### src/rtl/usrt_tx_framer.sv
// USRT transmit framer: FIFO-fed serialiser producing start / data (LSB first) /
// optional parity / one or two stop bits, advancing only on the usrt_pedge bit tick.

// Word FIFO between the host write port and the framer. Power-of-two depth so
// the pointers wrap by plain overflow.
module usrt_tx_framer_fifo #(
    parameter int W     = 8,
    parameter int DEPTH = 4
) (
    input  logic                         clk,
    input  logic                         rst,
    input  logic                         wr_valid_i,
    input  logic [W-1:0]                 wr_data_i,
    output logic                         wr_ready_o,
    input  logic                         rd_en_i,
    output logic [W-1:0]                 rd_data_o,
    output logic                         not_empty_o,
    output logic [$clog2(DEPTH+1)-1:0]   count_o
);
    localparam int PW   = $clog2(DEPTH);
    localparam int CNTW = $clog2(DEPTH+1);

    logic [W-1:0]    mem_q [DEPTH];
    logic [PW-1:0]   wr_ptr_q, wr_ptr_d;
    logic [PW-1:0]   rd_ptr_q, rd_ptr_d;
    logic [CNTW-1:0] count_q, count_d;
    logic            do_push, do_pop;

    // A pop is only honoured against the registered count, so a word written
    // this cycle is never visible to the reader in the same cycle.
    assign wr_ready_o  = (count_q < CNTW'(DEPTH));
    assign not_empty_o = (count_q != '0);
    assign do_push     = wr_valid_i && wr_ready_o;
    assign do_pop      = rd_en_i && not_empty_o;
    assign rd_data_o   = mem_q[rd_ptr_q];
    assign count_o     = count_q;

    // Pointer and occupancy next-state
    always_comb begin
        wr_ptr_d = wr_ptr_q;
        rd_ptr_d = rd_ptr_q;
        count_d  = count_q;
        if (do_push) wr_ptr_d = wr_ptr_q + PW'(1);
        if (do_pop)  rd_ptr_d = rd_ptr_q + PW'(1);
        unique case ({do_push, do_pop})
            2'b10:   count_d = count_q + CNTW'(1);
            2'b01:   count_d = count_q - CNTW'(1);
            default: count_d = count_q;
        endcase
    end

    // Pointer/count registers; reset flushes the FIFO
    always_ff @(posedge clk or posedge rst) begin
        if (rst) begin
            wr_ptr_q <= '0;
            rd_ptr_q <= '0;
            count_q  <= '0;
        end else begin
            wr_ptr_q <= wr_ptr_d;
            rd_ptr_q <= rd_ptr_d;
            count_q  <= count_d;
        end
    end

    // Storage array; contents are don't-care once the pointers are cleared
    always_ff @(posedge clk) begin
        if (do_push) mem_q[wr_ptr_q] <= wr_data_i;
    end
endmodule

module usrt_tx_framer #(
    parameter int MAX_BITS   = 8,
    parameter int FIFO_DEPTH = 4
) (
    input  logic                               clk,
    input  logic                               rst,
    input  logic                               usrt_pedge,
    input  logic                               run_flag,
    input  logic                               size_flag,
    input  logic [1:0]                         parity_mode,
    input  logic                               stop2,
    input  logic [MAX_BITS-1:0]                din,
    input  logic                               din_valid,
    output logic                               din_ready,
    output logic [$clog2(FIFO_DEPTH+1)-1:0]    fifo_count,
    output logic                               busy,
    output logic                               rts,
    output logic                               txd
);
    localparam int CW = $clog2(MAX_BITS+1);

    typedef enum logic [1:0] {
        IDLE   = 2'd0,
        DATA   = 2'd1,
        PARITY = 2'd2,
        STOP   = 2'd3
    } state_t;

    state_t              state_q, state_d;
    logic                txd_q, txd_d;
    logic                rts_q, rts_d;
    logic [MAX_BITS-1:0] shreg_q, shreg_d;
    logic [CW-1:0]       bitcnt_q, bitcnt_d;
    logic [CW-1:0]       nbits_q, nbits_d;
    logic                par_en_q, par_en_d;
    logic                par_odd_q, par_odd_d;
    logic                stop2_q, stop2_d;
    logic                par_acc_q, par_acc_d;
    logic [1:0]          stopcnt_q, stopcnt_d;

    logic                pop;
    logic                have_word;
    logic [MAX_BITS-1:0] fifo_rd_data;
    logic                start_ok;
    logic [1:0]          nstop;

    usrt_tx_framer_fifo #(
        .W     (MAX_BITS),
        .DEPTH (FIFO_DEPTH)
    ) u_fifo (
        .clk         (clk),
        .rst         (rst),
        .wr_valid_i  (din_valid),
        .wr_data_i   (din),
        .wr_ready_o  (din_ready),
        .rd_en_i     (pop),
        .rd_data_o   (fifo_rd_data),
        .not_empty_o (have_word),
        .count_o     (fifo_count)
    );

    assign start_ok = run_flag && have_word;
    assign nstop    = stop2_q ? 2'd2 : 2'd1;

    // Next-state / output logic; nothing moves unless the bit tick is high
    always_comb begin
        state_d   = state_q;
        txd_d     = txd_q;
        rts_d     = rts_q;
        shreg_d   = shreg_q;
        bitcnt_d  = bitcnt_q;
        nbits_d   = nbits_q;
        par_en_d  = par_en_q;
        par_odd_d = par_odd_q;
        stop2_d   = stop2_q;
        par_acc_d = par_acc_q;
        stopcnt_d = stopcnt_q;
        pop       = 1'b0;

        if (usrt_pedge) begin
            unique case (state_q)
                IDLE: begin
                    if (start_ok) begin
                        // Pop, latch this frame's configuration, drive start bit
                        pop       = 1'b1;
                        txd_d     = 1'b0;
                        rts_d     = 1'b1;
                        state_d   = DATA;
                        shreg_d   = fifo_rd_data;
                        bitcnt_d  = '0;
                        nbits_d   = size_flag ? CW'(MAX_BITS) : CW'(MAX_BITS-1);
                        par_en_d  = (parity_mode == 2'b01) || (parity_mode == 2'b10);
                        par_odd_d = (parity_mode == 2'b10);
                        stop2_d   = stop2;
                        par_acc_d = 1'b0;
                        stopcnt_d = '0;
                    end else begin
                        txd_d = 1'b1;
                        rts_d = 1'b0;
                    end
                end
                DATA: begin
                    // Parity accumulates only over bits actually sent, so an
                    // ignored top bit in short mode never affects it.
                    txd_d     = shreg_q[0];
                    shreg_d   = shreg_q >> 1;
                    par_acc_d = par_acc_q ^ shreg_q[0];
                    bitcnt_d  = bitcnt_q + CW'(1);
                    if (bitcnt_q == nbits_q - CW'(1)) begin
                        state_d   = par_en_q ? PARITY : STOP;
                        stopcnt_d = '0;
                    end
                end
                PARITY: begin
                    txd_d   = par_acc_q ^ par_odd_q;
                    state_d = STOP;
                end
                STOP: begin
                    if (stopcnt_q == nstop) begin
                        // This tick ends the last stop bit: chain or go idle
                        if (start_ok) begin
                            pop       = 1'b1;
                            txd_d     = 1'b0;
                            rts_d     = 1'b1;
                            state_d   = DATA;
                            shreg_d   = fifo_rd_data;
                            bitcnt_d  = '0;
                            nbits_d   = size_flag ? CW'(MAX_BITS) : CW'(MAX_BITS-1);
                            par_en_d  = (parity_mode == 2'b01) || (parity_mode == 2'b10);
                            par_odd_d = (parity_mode == 2'b10);
                            stop2_d   = stop2;
                            par_acc_d = 1'b0;
                            stopcnt_d = '0;
                        end else begin
                            txd_d   = 1'b1;
                            rts_d   = 1'b0;
                            state_d = IDLE;
                        end
                    end else begin
                        txd_d     = 1'b1;
                        stopcnt_d = stopcnt_q + 2'd1;
                    end
                end
                default: begin
                    txd_d   = 1'b1;
                    rts_d   = 1'b0;
                    state_d = IDLE;
                end
            endcase
        end
    end

    // Framer state registers; reset abandons any partial frame
    always_ff @(posedge clk or posedge rst) begin
        if (rst) begin
            state_q   <= IDLE;
            txd_q     <= 1'b1;
            rts_q     <= 1'b0;
            shreg_q   <= '0;
            bitcnt_q  <= '0;
            nbits_q   <= '0;
            par_en_q  <= 1'b0;
            par_odd_q <= 1'b0;
            stop2_q   <= 1'b0;
            par_acc_q <= 1'b0;
            stopcnt_q <= '0;
        end else begin
            state_q   <= state_d;
            txd_q     <= txd_d;
            rts_q     <= rts_d;
            shreg_q   <= shreg_d;
            bitcnt_q  <= bitcnt_d;
            nbits_q   <= nbits_d;
            par_en_q  <= par_en_d;
            par_odd_q <= par_odd_d;
            stop2_q   <= stop2_d;
            par_acc_q <= par_acc_d;
            stopcnt_q <= stopcnt_d;
        end
    end

    assign txd  = txd_q;
    assign rts  = rts_q;
    assign busy = (state_q != IDLE);
endmodule

### config.mk
export PLATFORM = asap7
export DESIGN_NAME = usrt_tx_framer
export DESIGN_NICKNAME = d
export VERILOG_FILES = /design/src/rtl/usrt_tx_framer.sv
export SDC_FILE = /design/constraint.sdc
export NUM_CORES = 1
export LEC_CHECK = 0
export ABC_AREA = 1
export BUFFER_PORTS_ARGS = -buffer_cell BUFx2_ASAP7_75t_R
export CAP_MARGIN = 10
export CORE_MARGIN = 2.5
export CORE_UTILIZATION = 55
export CORNER = TC
export DETAILED_ROUTE_END_ITERATION = 16
export GPL_TIMING_DRIVEN = 0
export PLACE_DENSITY = 0.85
export SLEW_MARGIN = 20
export SYNTH_ARGS = -nofsm -noshare
export SYNTH_HDL_FRONTEND = slang
export SYNTH_HIERARCHICAL = 1
export SYNTH_MINIMUM_KEEP_SIZE = 0
export SYNTH_SLANG_ARGS = --single-unit
### constraint.sdc
# times in ps, capacitances in fF
create_clock -name clk -period 1049 [get_ports clk]
set_input_delay 209.8 -clock clk [delete_from_list [all_inputs] [get_ports clk]]
set_output_delay 209.8 -clock clk [all_outputs]
set_load 5 [all_outputs]
==> qor.csv, run 1 <==
metric,value,unit
top-count cell post-synth,NAND2x1,
Cell Rows,35,
Fin. Hold Viols,0,
Syn-to-layout area delta,13.8,%
reg2reg end,u_fifo/count_o[0]$_DFFE_PP0P_,
RSZ-0062 raised after global routing,no,
drt pass-1 iters,4,
dpl ws,574,ps
Die X,14.8,um
top_reg_cell synth,DFFHQNx1,
Total Nets Final,462,
post-synthesis sequential area ratio,40.3,%
via count,3319,
Root Buffer,BUFx2,
Antenna Nets Post-Route,0,
M3 GRT Util,10.8,%
# resized after CTS,0,
CTS tree,done,
"Reg clk slew, reported paths",40,ps
Worst setup EP type,primary output,
Peak VDD IR,0.00223,V
clock sinks,63,
routed len/inst,1.74,um
Ports,24,
Slew Limit Fails,0,
number of synthesis warnings,33,
"Max FO, Critical Path",5,
synth top area cells,"DFFASRHQNx1, DFFHQNx1, NAND2x1, AO21x1, OA21x2",
Hold Crit Start,par_odd_q$_DFFE_PP0P_,
"Setup Fix Bufs, Post-CTS",0,
relative slew slack,36.3,%
"FFs w/ async S/R, synth",49.2,%
vias per cell,6.38,
GRT overflow,0,
"Core Util, Final",65.2,%
All-Layer GR Usage,5.32,%
DRC,0,
full die area,218,sq um
Final TNS setup,0,ps
Worst-Margin Slew,204,ps
period utilisation layout,42.3,%
initial core utilization,57.3,%
largest net degree at the start of global routing,25,
antenna cells,0,
vias in the first global route,3198,
layout cell share with drive strength beyond 1,28.9,%
status,completed,
CP Class,register to primary output,
synth cell count leaders,"NAND2x1, AO21x1, NOR2x1",
CP Buf/Inv Count,1,
height of the die,14.8,um
R2R cell count,10,
Max Fclk,2250,MHz
syn avg cell area,0.137,sq um
Hold EP,par_odd_q$_DFFE_PP0P_,
largest area contributor in the netlist,DFFASRHQNx1,
CP startpoint kind,register,
Final setup viols,0,
core outline area,91.3,sq um
CTS Buf Count,9,
max cap viols,0,
crit path cell chain,NAND2x1 -> BUFx2,
"slowest stage cell, crit path",DFFASRHQNx1,
leakage,44.9,nW
Max stage delay on crit path,93,ps
Power Density,7740,mW/mm^2
placer congestion estimate,0.555,
CTS Hold Bufs,0,
detailed placement HPWL,681,um
GR peak layer,M2,
Setup WS post-layout,605,ps
1st-iter DRT viols,68,
Mapped Cells,383,
minimum clock period,444,ps
first-pass GRT wire length,1.51,mm
synth unique cells,31,
grt M2 use,11.3,%
reg2reg setup slack,671,ps
Synth Cell Area,52.3,sq um
origin of the critical flop-to-flop path,state_q[1]$_DFFE_PP0P_,
Fillers,469,
Worst EP arrival,234,ps
Worst-Skew Late Latency,66,ps
Hold Crit Depth,1,
area share of the largest cell type after synthesis,22.5,%
#FFs+latches synth,63,
Port-buffer cells,22,
Bufs on Longest Clock Path,2,
"Req. time, crit path",839,ps
M4 usage,2.13,%
"CP delay by family, top",flip-flops,
H-tree depth,3,
Layout Skew,6.98,ps
hold crit path type,register to register,
final wirelength,906,um
report_power, final:
part	total, mW	switching [mW]	internal [mW]
combinational	0.240	0.124	0.115
sequential	0.154	0.0299	0.124
clock	0.0678	0.0292	0.0386
total	0.461	0.183	0.278
per-layer routing:
| metal | up-vias | wire, um |
|---|---|---|
| M2 | 1802 | 342 |
| M1 | 1329 | - |
| M6 | 0 | 0 |
| M5 | 0 | 36 |
| M7 | - | 0 |
| M3 | 160 | 455 |
| M4 | 28 | 72 |
metrics by stage:
step	hold slack (ps)	area (sq um)	std cells	power (mW)
finish	62.8	59.5	520	0.461
global placement	61.1	57.2	504	0.391
floorplan	59.4	53.6	412	0.368
detailed placement	64.7	57.2	504	0.396
CTS	62.3	59.5	520	0.462
global route	64.6	59.5	520	0.478
final cells by class:
| class | count | area [sq um] | share of cell area, % |
|---|---|---|---|
| multi-input cells | 265 | 26.9 | 45.1 |
| flip-flops and latches | 63 | 21.1 | 35.4 |
| plain buffers | 19 | 2.67 | 4.48 |
| well taps | 70 | 2.04 | 3.43 |
| clock buffers | 12 | 1.97 | 3.31 |
| inverters | 34 | 1.62 | 2.72 |
| repair buffers | 22 | 1.60 | 2.69 |
| tie cells | 31 | 1.36 | 2.28 |
| clock inverters | 4 | 0.321 | 0.539 |
state kept, by name, indices dropped and copies added (netlist names), 2 cells and up:
name / cells
u_fifo/rd_ptr_q: 2
stopcnt_q: 2
bitcnt_q: 4
shreg_q: 8
u_fifo/count_o: 3
state_q: 2
nbits_q: 2
u_fifo/wr_ptr_q: 2
u_fifo/mem_q: 32
how the worst max path moves through the flow:
| stage | from | depth (start not counted) | slack, ps | to |
|---|---|---|---|---|
| after floorplan | usrt_pedge | 9 | 593 | u_fifo/count_o[0]$_DFFE_PP0P_ |
| after global placement | usrt_pedge | 9 | 577 | u_fifo/count_o[0]$_DFFE_PP0P_ |
| after detailed placement | usrt_pedge | 9 | 574 | u_fifo/count_o[0]$_DFFE_PP0P_ |
| after CTS | state_q[1]$_DFFE_PP0P_ | 2 | 602 | busy |
| after global routing | state_q[1]$_DFFE_PP0P_ | 2 | 594 | busy |
| final | state_q[1]$_DFFE_PP0P_ | 2 | 605 | busy |
layout by cell type (no fill, tap or decap), types with 2 or more instances in the layout:
| master | instances |
|---|---|
| XNOR2x2 | 3 |
| INVx3 | 5 |
| DFFASRHQNx1 | 31 |
| NAND2x2 | 9 |
| AND2x2 | 5 |
| BUFx24 | 3 |
| OR3x1 | 3 |
| NAND3x1 | 4 |
| NOR2x2 | 5 |
| XOR2x2 | 9 |
| NOR3x1 | 2 |
| NOR2x1 | 36 |
| OA21x2 | 34 |
| AO21x1 | 56 |
| BUFx6f | 7 |
| INVx2 | 2 |
| TIEHIx1 | 31 |
| BUFx12f | 4 |
| BUFx2 | 38 |
| NAND2x1 | 61 |
| OAI21x1 | 18 |
| AOI21x1 | 13 |
| DFFHQNx1 | 32 |
| INVx1 | 29 |
| AND3x1 | 2 |
cell families (layout without fill, tap and decap cells):
family          Yosys count  after routing  share of synthesized area, %
flops                    63             63                          40.3
buf+inv                  53             91                          8.19
xor+xnor                 12             12                          3.68
other cells               2             31                         0.167
simple gates            130            130                          24.2
compound gates          123            123                          23.4
No activity file was read; power rests on OpenSTA's default activity.
==> run 2: changes to the inputs <==
--- a/config.mk
+++ b/config.mk
@@ -5,7 +5,7 @@
 export SDC_FILE = /design/constraint.sdc
 export NUM_CORES = 1
 export LEC_CHECK = 0
-export ABC_AREA = 1
+export ABC_AREA = 0
 export BUFFER_PORTS_ARGS = -buffer_cell BUFx2_ASAP7_75t_R
 export CAP_MARGIN = 10
 export CORE_MARGIN = 2.5
@@ -13,7 +13,7 @@
 export CORNER = TC
 export DETAILED_ROUTE_END_ITERATION = 16
 export GPL_TIMING_DRIVEN = 0
-export PLACE_DENSITY = 0.85
+export PLACE_DENSITY = 0.88
 export SLEW_MARGIN = 20
 export SYNTH_ARGS = -nofsm -noshare
 export SYNTH_HDL_FRONTEND = slang
==> constraint.sdc (replaced) <==
# times in ps, capacitances in fF
create_clock -name clk -period 361 [get_ports clk]
set_input_delay 72.2 -clock clk [delete_from_list [all_inputs] [get_ports clk]]
set_output_delay 72.2 -clock clk [all_outputs]
set_load 5 [all_outputs]
==> qor.csv, run 2 <==
metric,value,unit,change
"CP delay by family, top",simple AND/OR/NAND/NOR gates,,was flip-flops
H-tree depth,3,,unchanged
CP Depth,12,,was 2
CTS Hold Bufs,0,,unchanged
max FFs per register,32,,unchanged
Fillers,442,,was 469
CP Class,register to register,,was register to primary output
largest net degree at the start of global routing,25,,unchanged
Bufs on Longest Clock Path,2,,unchanged
"Reg clk slew, reported paths",34,ps,was 40 ps
routed len/inst,1.83,um,was 1.74 um
synth cell count leaders,"AO21x1, INVx1, DFFHQNx1",,"was NAND2x1, AO21x1, NOR2x1"
Slew Limit Fails,0,,unchanged
Ports,24,,unchanged
RSZ-0062 raised after global routing,no,,unchanged
grt M2 use,11.0,%,was 11.3%
M4 usage,1.65,%,was 2.13%
relative slew slack,36.4,%,was 36.3%
vias in the first global route,3083,,was 3198
Antenna Nets Post-Route,0,,unchanged
DRC,0,,unchanged
CP Buf/Inv Count,4,,was 1
Worst EP arrival,411,ps,was 234 ps
Cell Rows,34,,was 35
initial core utilization,57.0,%,was 57.3%
hold crit path type,primary input to asynchronous set/reset pin,,was register to register
detailed placement HPWL,649,um,was 681 um
Worst-Skew Late Latency,63,ps,was 66 ps
Power Density,16500,mW/mm^2,was 7740 mW/mm^2
Total Nets Final,446,,was 462
CTS Buf Count,9,,unchanged
#FFs+latches synth,63,,unchanged
Layout Skew,6.63,ps,was 6.98 ps
"Req. time, crit path",422,ps,was 839 ps
Hold WS,15.7,ps,was 62.8 ps
"FFs w/ async S/R, synth",49.2,%,unchanged
syn avg cell area,0.138,sq um,was 0.137 sq um
minimum clock period,351,ps,
CP most frequent cell,NAND2x2,,
leakage,46.1,nW,was 44.9 nW
All-Layer GR Usage,5.22,%,was 5.32%
Mapped Cells,356,,was 383
drt pass-1 iters,4,,unchanged
synth top area cells,"DFFASRHQNx1, DFFHQNx1, AO21x1, NOR2x1, NAND2x1",,"was DFFASRHQNx1, DFFHQNx1, NAND2x1, AO21x1, OA21x2"
Peak VDD IR,0.00510,V,was 0.00223 V
area share of the largest cell type after synthesis,23.9,%,was 22.5%
Worst-Margin Slew,203,ps,was 204 ps
largest reg by FF count,u_fifo/mem_q,,unchanged
final wirelength,917,um,was 906 um
Max stage delay on crit path,63,ps,was 93 ps
largest area contributor in the netlist,DFFASRHQNx1,,unchanged
Fin. Hold Viols,0,,unchanged
Port-buffer cells,22,,unchanged
dpl ws,-25.2,ps,was 574 ps
"slowest stage cell, crit path",DFFASRHQNx1,,unchanged
Worst setup EP type,register,,was primary output
top-count cell post-synth,AO21x1,,was NAND2x1
Inst Count DP,475,,was 504
Synth Cell Area,49.1,sq um,was 52.3 sq um
synth unique cells,42,,was 31
number of synthesis warnings,33,,unchanged
M3 GRT Util,10.7,%,was 10.8%
Root Buffer,BUFx2,,unchanged
Die X,14.5,um,was 14.8 um
crit path from,u_fifo/count_o[0]$_DFFE_PP0P_,,was state_q[1]$_DFFE_PP0P_
Post-Layout Cell Count,502,,was 520
GRT overflow,0,,unchanged
max cap viols,0,,unchanged
top_reg_cell synth,DFFHQNx1,,unchanged
clock sinks,63,,unchanged
Final setup viols,0,,unchanged
height of the die,14.5,um,was 14.8 um
vias per cell,6.66,,was 6.38
Regs by FF count,"u_fifo/mem_q (32), shreg_q (8), bitcnt_q (4)",,unchanged
Max Fclk,2850,MHz,
full die area,209,sq um,was 218 sq um
status,completed,,unchanged
GR peak layer,M2,,unchanged
origin of the critical flop-to-flop path,u_fifo/count_o[0]$_DFFE_PP0P_,,was state_q[1]$_DFFE_PP0P_
CP startpoint kind,register,,unchanged
placer congestion estimate,0.552,,was 0.555
1st-iter DRT viols,131,,was 68
Syn-to-layout area delta,15.1,%,was 13.8%
"most common cell after layout, fill and taps aside",AO21x1,,was NAND2x1
Setup WS post-layout,10.4,ps,was 605 ps
CTS tree,done,,unchanged
first-pass GRT wire length,1.45,mm,was 1.51 mm
"Max FO, Critical Path",12,,was 5
antenna cells,0,,unchanged
core outline area,86.3,sq um,was 91.3 sq um
layout cell share with drive strength beyond 1,31.6,%,was 28.9%
post-synthesis sequential area ratio,42.9,%,was 40.3%
period utilisation layout,97.1,%,
crit path cell chain,BUFx6f -> INVx2 -> OR3x2 -> NAND2x2 -> MAJx2 -> NOR2x2 -> NAND2x2 -> INVx5 -> INVx4 -> NAND2x2 -> OA211x2 -> AO221x1,,was NAND2x1 -> BUFx2
most frequent cells in the layout,"AO21x1, INVx1, BUFx2, DFFHQNx1",,"was NAND2x1, AO21x1, BUFx2, NOR2x1, OA21x2"
via count,3342,,was 3319
R2R cell count,12,,was 10
==> run 2: cell types whose count changed in the layout (fill, tap and decap cells not counted), sizes merged, moves of 11 or more <==
cell	before	now
AND3	2	14
AO21	57	46
BUF	53	64
INV	38	49
NAND2	70	26
OA21	34	16
OA211	0	12
==> run 2: worst paths after layout <==
| check | endpoint | slack [ps] |
|---|---|---|
| setup / recovery | u_fifo/count_o[0]$_DFFE_PP0P_ | 10 |
| hold / removal | u_fifo/wr_ptr_q[1]$_DFFE_PP0P_ | 16 |
| setup reg to reg | u_fifo/count_o[0]$_DFFE_PP0P_ | 10 |
| hold reg to reg | rts$_DFFE_PP0P_ | 56 |
| max in group asynchronous | txd$_DFFE_PP1P_ | 221 |
| min in group clk | stop2_q$_DFFE_PP0P_ | 28 |
==> run 2: power breakdown <==
part	switching [mW]	internal, mW	total, mW
logic	0.215	0.217	0.432
registers	0.0598	0.313	0.373
clock network	0.0735	0.0545	0.128
total	0.348	0.585	0.933
==> run 2: metrics by stage <==
| stage | util, % | setup TNS [ps] | power, mW | instance area [sq um] |
|---|---|---|---|---|
| after floorplan | - | -65.7 | 0.737 | 50.6 |
| after global placement | 62.8 | -52.1 | 0.783 | 54.2 |
| after detailed placement | 62.8 | -64.7 | 0.791 | 54.2 |
| after CTS | 64.8 | 0 | 0.917 | 55.9 |
| after global routing | 65.6 | 0 | 0.965 | 56.6 |
| final | 65.6 | 0 | 0.933 | 56.6 |
==> run 2: cells by family (layout without fill, tap and decap cells) <==
| kind of cell | Yosys count | count (layout) | synth area share (%) |
|---|---|---|---|
| compound gates | 107 | 107 | 24.1 |
| simple gates | 110 | 110 | 20.8 |
| flops | 63 | 63 | 42.9 |
| fa+ha+maj | 2 | 2 | 0.534 |
| buf+inv | 64 | 113 | 8.84 |
| other cells | 2 | 31 | 0.178 |
| xor+xnor | 8 | 8 | 2.70 |
==> run 2: metal layers <==
| layer | wire length, um | vias up |
|---|---|---|
| M7 | 0 | - |
| M6 | 0 | 0 |
| M5 | 28 | 0 |
| M4 | 78 | 31 |
| M3 | 470 | 161 |
| M2 | 339 | 1832 |
| M1 | - | 1318 |
==> run 2: area by class of cell <==
type                    instances  area (sq um)  share of cell area [%]
plain buffers                  19          2.23                    3.94
multi-input cells             227          23.7                    42.0
clock inverters                 4         0.262                   0.464
repair buffers                 33          2.57                    4.54
flip-flops and latches         63          21.1                    37.3
tie cells                      31          1.36                    2.40
inverters                      45          2.22                    3.92
well taps                      68          1.98                    3.51
clock buffers                  12          1.14                    2.01
==> run 2: timing repair <==
item,CTS,global route
gates resized for setup,0,0
gates cloned,0,0
setup buffers,3,8
pin swaps,1,3
endpoints found under the setup margin,3,2
==> run 3: changes to the inputs <==
--- a/config.mk
+++ b/config.mk
@@ -8,7 +8,7 @@
 export ABC_AREA = 0
 export BUFFER_PORTS_ARGS = -buffer_cell BUFx2_ASAP7_75t_R
 export CAP_MARGIN = 10
-export CORE_MARGIN = 2.5
+export CORE_MARGIN = 2
 export CORE_UTILIZATION = 55
 export CORNER = TC
 export DETAILED_ROUTE_END_ITERATION = 16
==> constraint.sdc (replaced) <==
# times in ps, capacitances in fF
create_clock -name clk -period 300 [get_ports clk]
set_input_delay 60 -clock clk [delete_from_list [all_inputs] [get_ports clk]]
set_output_delay 60 -clock clk [all_outputs]
set_load 5 [all_outputs]
==> qor.csv, run 3 (synthesis results as in run 2) <==
metric,value,unit,change
Worst-Margin Slew,207,ps,was 203 ps
"Max FO, Critical Path",7,,was 12
Max Fclk,3040,MHz,was 2850 MHz
height of the die,13.5,um,was 14.5 um
final wirelength,947,um,was 917 um
period utilisation layout,110,%,was 97.1%
Net Sw Power,0.425,mW,was 0.348 mW
Fillers,419,,was 442
CTS tree,done,,unchanged
failing checks,negative setup slack,,
Fin. Hold Viols,0,,unchanged
Post-Layout Cell Count,512,,was 502
max FFs per register,32,,unchanged
Die X,13.5,um,was 14.5 um
Total Power,1.18,mW,was 0.933 mW
RSZ-0062 raised after global routing,yes,,was no
Layout Skew,6.34,ps,was 6.63 ps
Worst-Skew Late Latency,62,ps,was 63 ps
switching share of power,36.1,%,was 37.3%
DRC,0,,unchanged
routed len/inst,1.85,um,was 1.83 um
Power Density,20100,mW/mm^2,was 16500 mW/mm^2
Hold WS,5.92,ps,was 15.7 ps
Antenna Nets Post-Route,0,,unchanged
initial core utilization,57.0,%,unchanged
largest reg by FF count,u_fifo/mem_q,,unchanged
"CP delay by family, top",simple AND/OR/NAND/NOR gates,,unchanged
clock sinks,63,,unchanged
DR WL M4,73,um,was 78 um
CTS Buf Count,9,,unchanged
CP most frequent cell,NAND2x2,,unchanged
relative slew slack,35.3,%,was 36.4%
Root Buffer,BUFx2,,unchanged
most frequent cells in the layout,"AO21x1, INVx1, BUFx2, DFFHQNx1",,unchanged
Slew Limit Fails,0,,unchanged
drt pass-1 iters,3,,was 4
CP startpoint kind,register,,unchanged
register share of total power,37.9,%,was 40.0%
full die area,181,sq um,was 209 sq um
detailed placement HPWL,645,um,was 649 um
"most common cell after layout, fill and taps aside",AO21x1,,unchanged
Bufs on Longest Clock Path,2,,unchanged
Ports,24,,unchanged
power share of the combinational group,46.1,%,was 46.3%
status,"finished, violations left",,was completed
Peak VDD IR,0.00557,V,was 0.00510 V
routed length on M3,519,um,was 470 um
via count,3447,,was 3342
Total Nets Final,457,,was 446
antenna cells,0,,unchanged
GRT overflow,0,,unchanged
M2 WL,335,um,was 339 um
CP Class,register to register,,unchanged
max cap viols,0,,unchanged
All-Layer GR Usage,6.38,%,was 5.22%
"slowest stage cell, crit path",DFFASRHQNx1,,unchanged
leakage,49.5,nW,was 46.1 nW
layout cell share with drive strength beyond 1,33.6,%,was 31.6%
placer congestion estimate,0.570,,was 0.552
"Reg clk slew, reported paths",34,ps,about the same
Worst EP arrival,378,ps,was 411 ps
Worst setup EP type,register,,unchanged
1st-iter DRT viols,116,,was 131
Max stage delay on crit path,76,ps,was 63 ps
"Req. time, crit path",349,ps,was 422 ps
dpl ws,-87.7,ps,was -25.2 ps
core outline area,86.3,sq um,unchanged
"Core Util, Final",67.8,%,was 65.6%
Clk pwr share,16.0,%,was 13.7%
Syn-to-layout area delta,19.0,%,was 15.1%
R2R cell count,11,,was 12
first-pass GRT wire length,1.52,mm,was 1.45 mm
vias per cell,6.73,,was 6.66
H-tree depth,3,,unchanged
Final setup viols,14,,was 0
crit path cell chain,INVx2 -> OR3x2 -> NAND2x2 -> MAJx2 -> NOR2x2 -> NAND2x2 -> INVx5 -> INVx4 -> AND3x1 -> AO21x1 -> AO221x1,,was BUFx6f -> INVx2 -> OR3x2 -> NAND2x2 -> MAJx2 -> NOR2x2 -> NAND2x2 -> INVx5 -> INVx4 -> NAND2x2 -> OA211x2 -> AO221x1
Inst Count DP,475,,unchanged
minimum clock period,329,ps,was 351 ps
vias in the first global route,3310,,was 3083
P_int,0.753,mW,was 0.585 mW
CP Buf/Inv Count,3,,was 4
Cell Rows,34,,unchanged
CP Depth,11,,was 12
hold crit path type,primary input to asynchronous set/reset pin,,unchanged
Port-buffer cells,22,,unchanged
largest net degree at the start of global routing,25,,unchanged
Regs by FF count,"u_fifo/mem_q (32), shreg_q (8), bitcnt_q (4)",,unchanged
Setup WS post-layout,-29.0,ps,was 10.4 ps
==> run 3: final cells by class <==
cell class	instances	area (sq um)	share of cell area, %
multi-input cells	227	24.1	41.3
flip-flops and latches	63	21.1	36.0
repair buffers	44	3.75	6.41
plain buffers	19	2.23	3.81
inverters	45	2.22	3.79
well taps	68	1.98	3.39
clock buffers	13	1.62	2.77
tie cells	31	1.36	2.32
clock inverters	2	0.117	0.199
==> run 3: what timing repair did <==
action / in CTS / in global routing
hold buffers: 0 / 0
pin swaps: 8 / 13
endpoints found under the setup margin: 17 / 19
setup buffers: 14 / 9
gates cloned: 1 / 0
resized for setup: 4 / 6
==> run 3: routing by layer <==
| metal | share of wire [%] | vias up | global-route usage (%) |
|---|---|---|---|
| M7 | 0 | - | 0 |
| M6 | 0 | 0 | 0 |
| M5 | 2.0 | 0 | 1.69 |
| M4 | 7.7 | 20 | 1.49 |
| M3 | 55 | 214 | 14.0 |
| M2 | 35 | 1872 | 13.6 |
| M1 | - | 1341 | - |
==> run 3: worst paths after layout <==
check | from | endpoint | slack, ps
min reg2reg | rts$_DFFE_PP0P_ | rts$_DFFE_PP0P_ | 56
max in group asynchronous | rst | txd$_DFFE_PP1P_ | 169
min | rst | u_fifo/count_o[1]$_DFFE_PP0P_ | 6
min in group clk | size_flag | nbits_q[3]$_DFFE_PP0P_ | 16
max reg2reg | u_fifo/count_o[1]$_DFFE_PP0P_ | u_fifo/count_o[1]$_DFFE_PP0P_ | -29
max | u_fifo/count_o[1]$_DFFE_PP0P_ | u_fifo/count_o[1]$_DFFE_PP0P_ | -29
==> run 3: through the flow <==
stage,TNS [ps],area (sq um)
6_report,-116,58.5
5_1_grt,-244,58.5
2_1_floorplan,-667,50.7
3_5_place_dp,-626,54.3
3_3_place_gp,-549,54.3
4_1_cts,-110,57.7
==> run 3: worst reg2reg max path, stage by stage, from the launching register on <==
cell and delay [ps]:
DFFASRHQNx1 76, INVx2 19, OR3x2 44, NAND2x2 17, MAJx2 29, NOR2x2 15
NAND2x2 21, INVx5 16, INVx4 15, AND3x1 25, AO21x1 16, AO221x1 24
==> run 3: power groups by stage <==
stage / clock network [mW] / logic (mW) / registers [mW]
2_1_floorplan: 0 / 0.437 / 0.451
6_report: 0.188 / 0.543 / 0.447
3_5_place_dp: 0 / 0.493 / 0.460
4_1_cts: 0.186 / 0.531 / 0.446
5_1_grt: 0.196 / 0.567 / 0.453
3_3_place_gp: 0 / 0.485 / 0.458
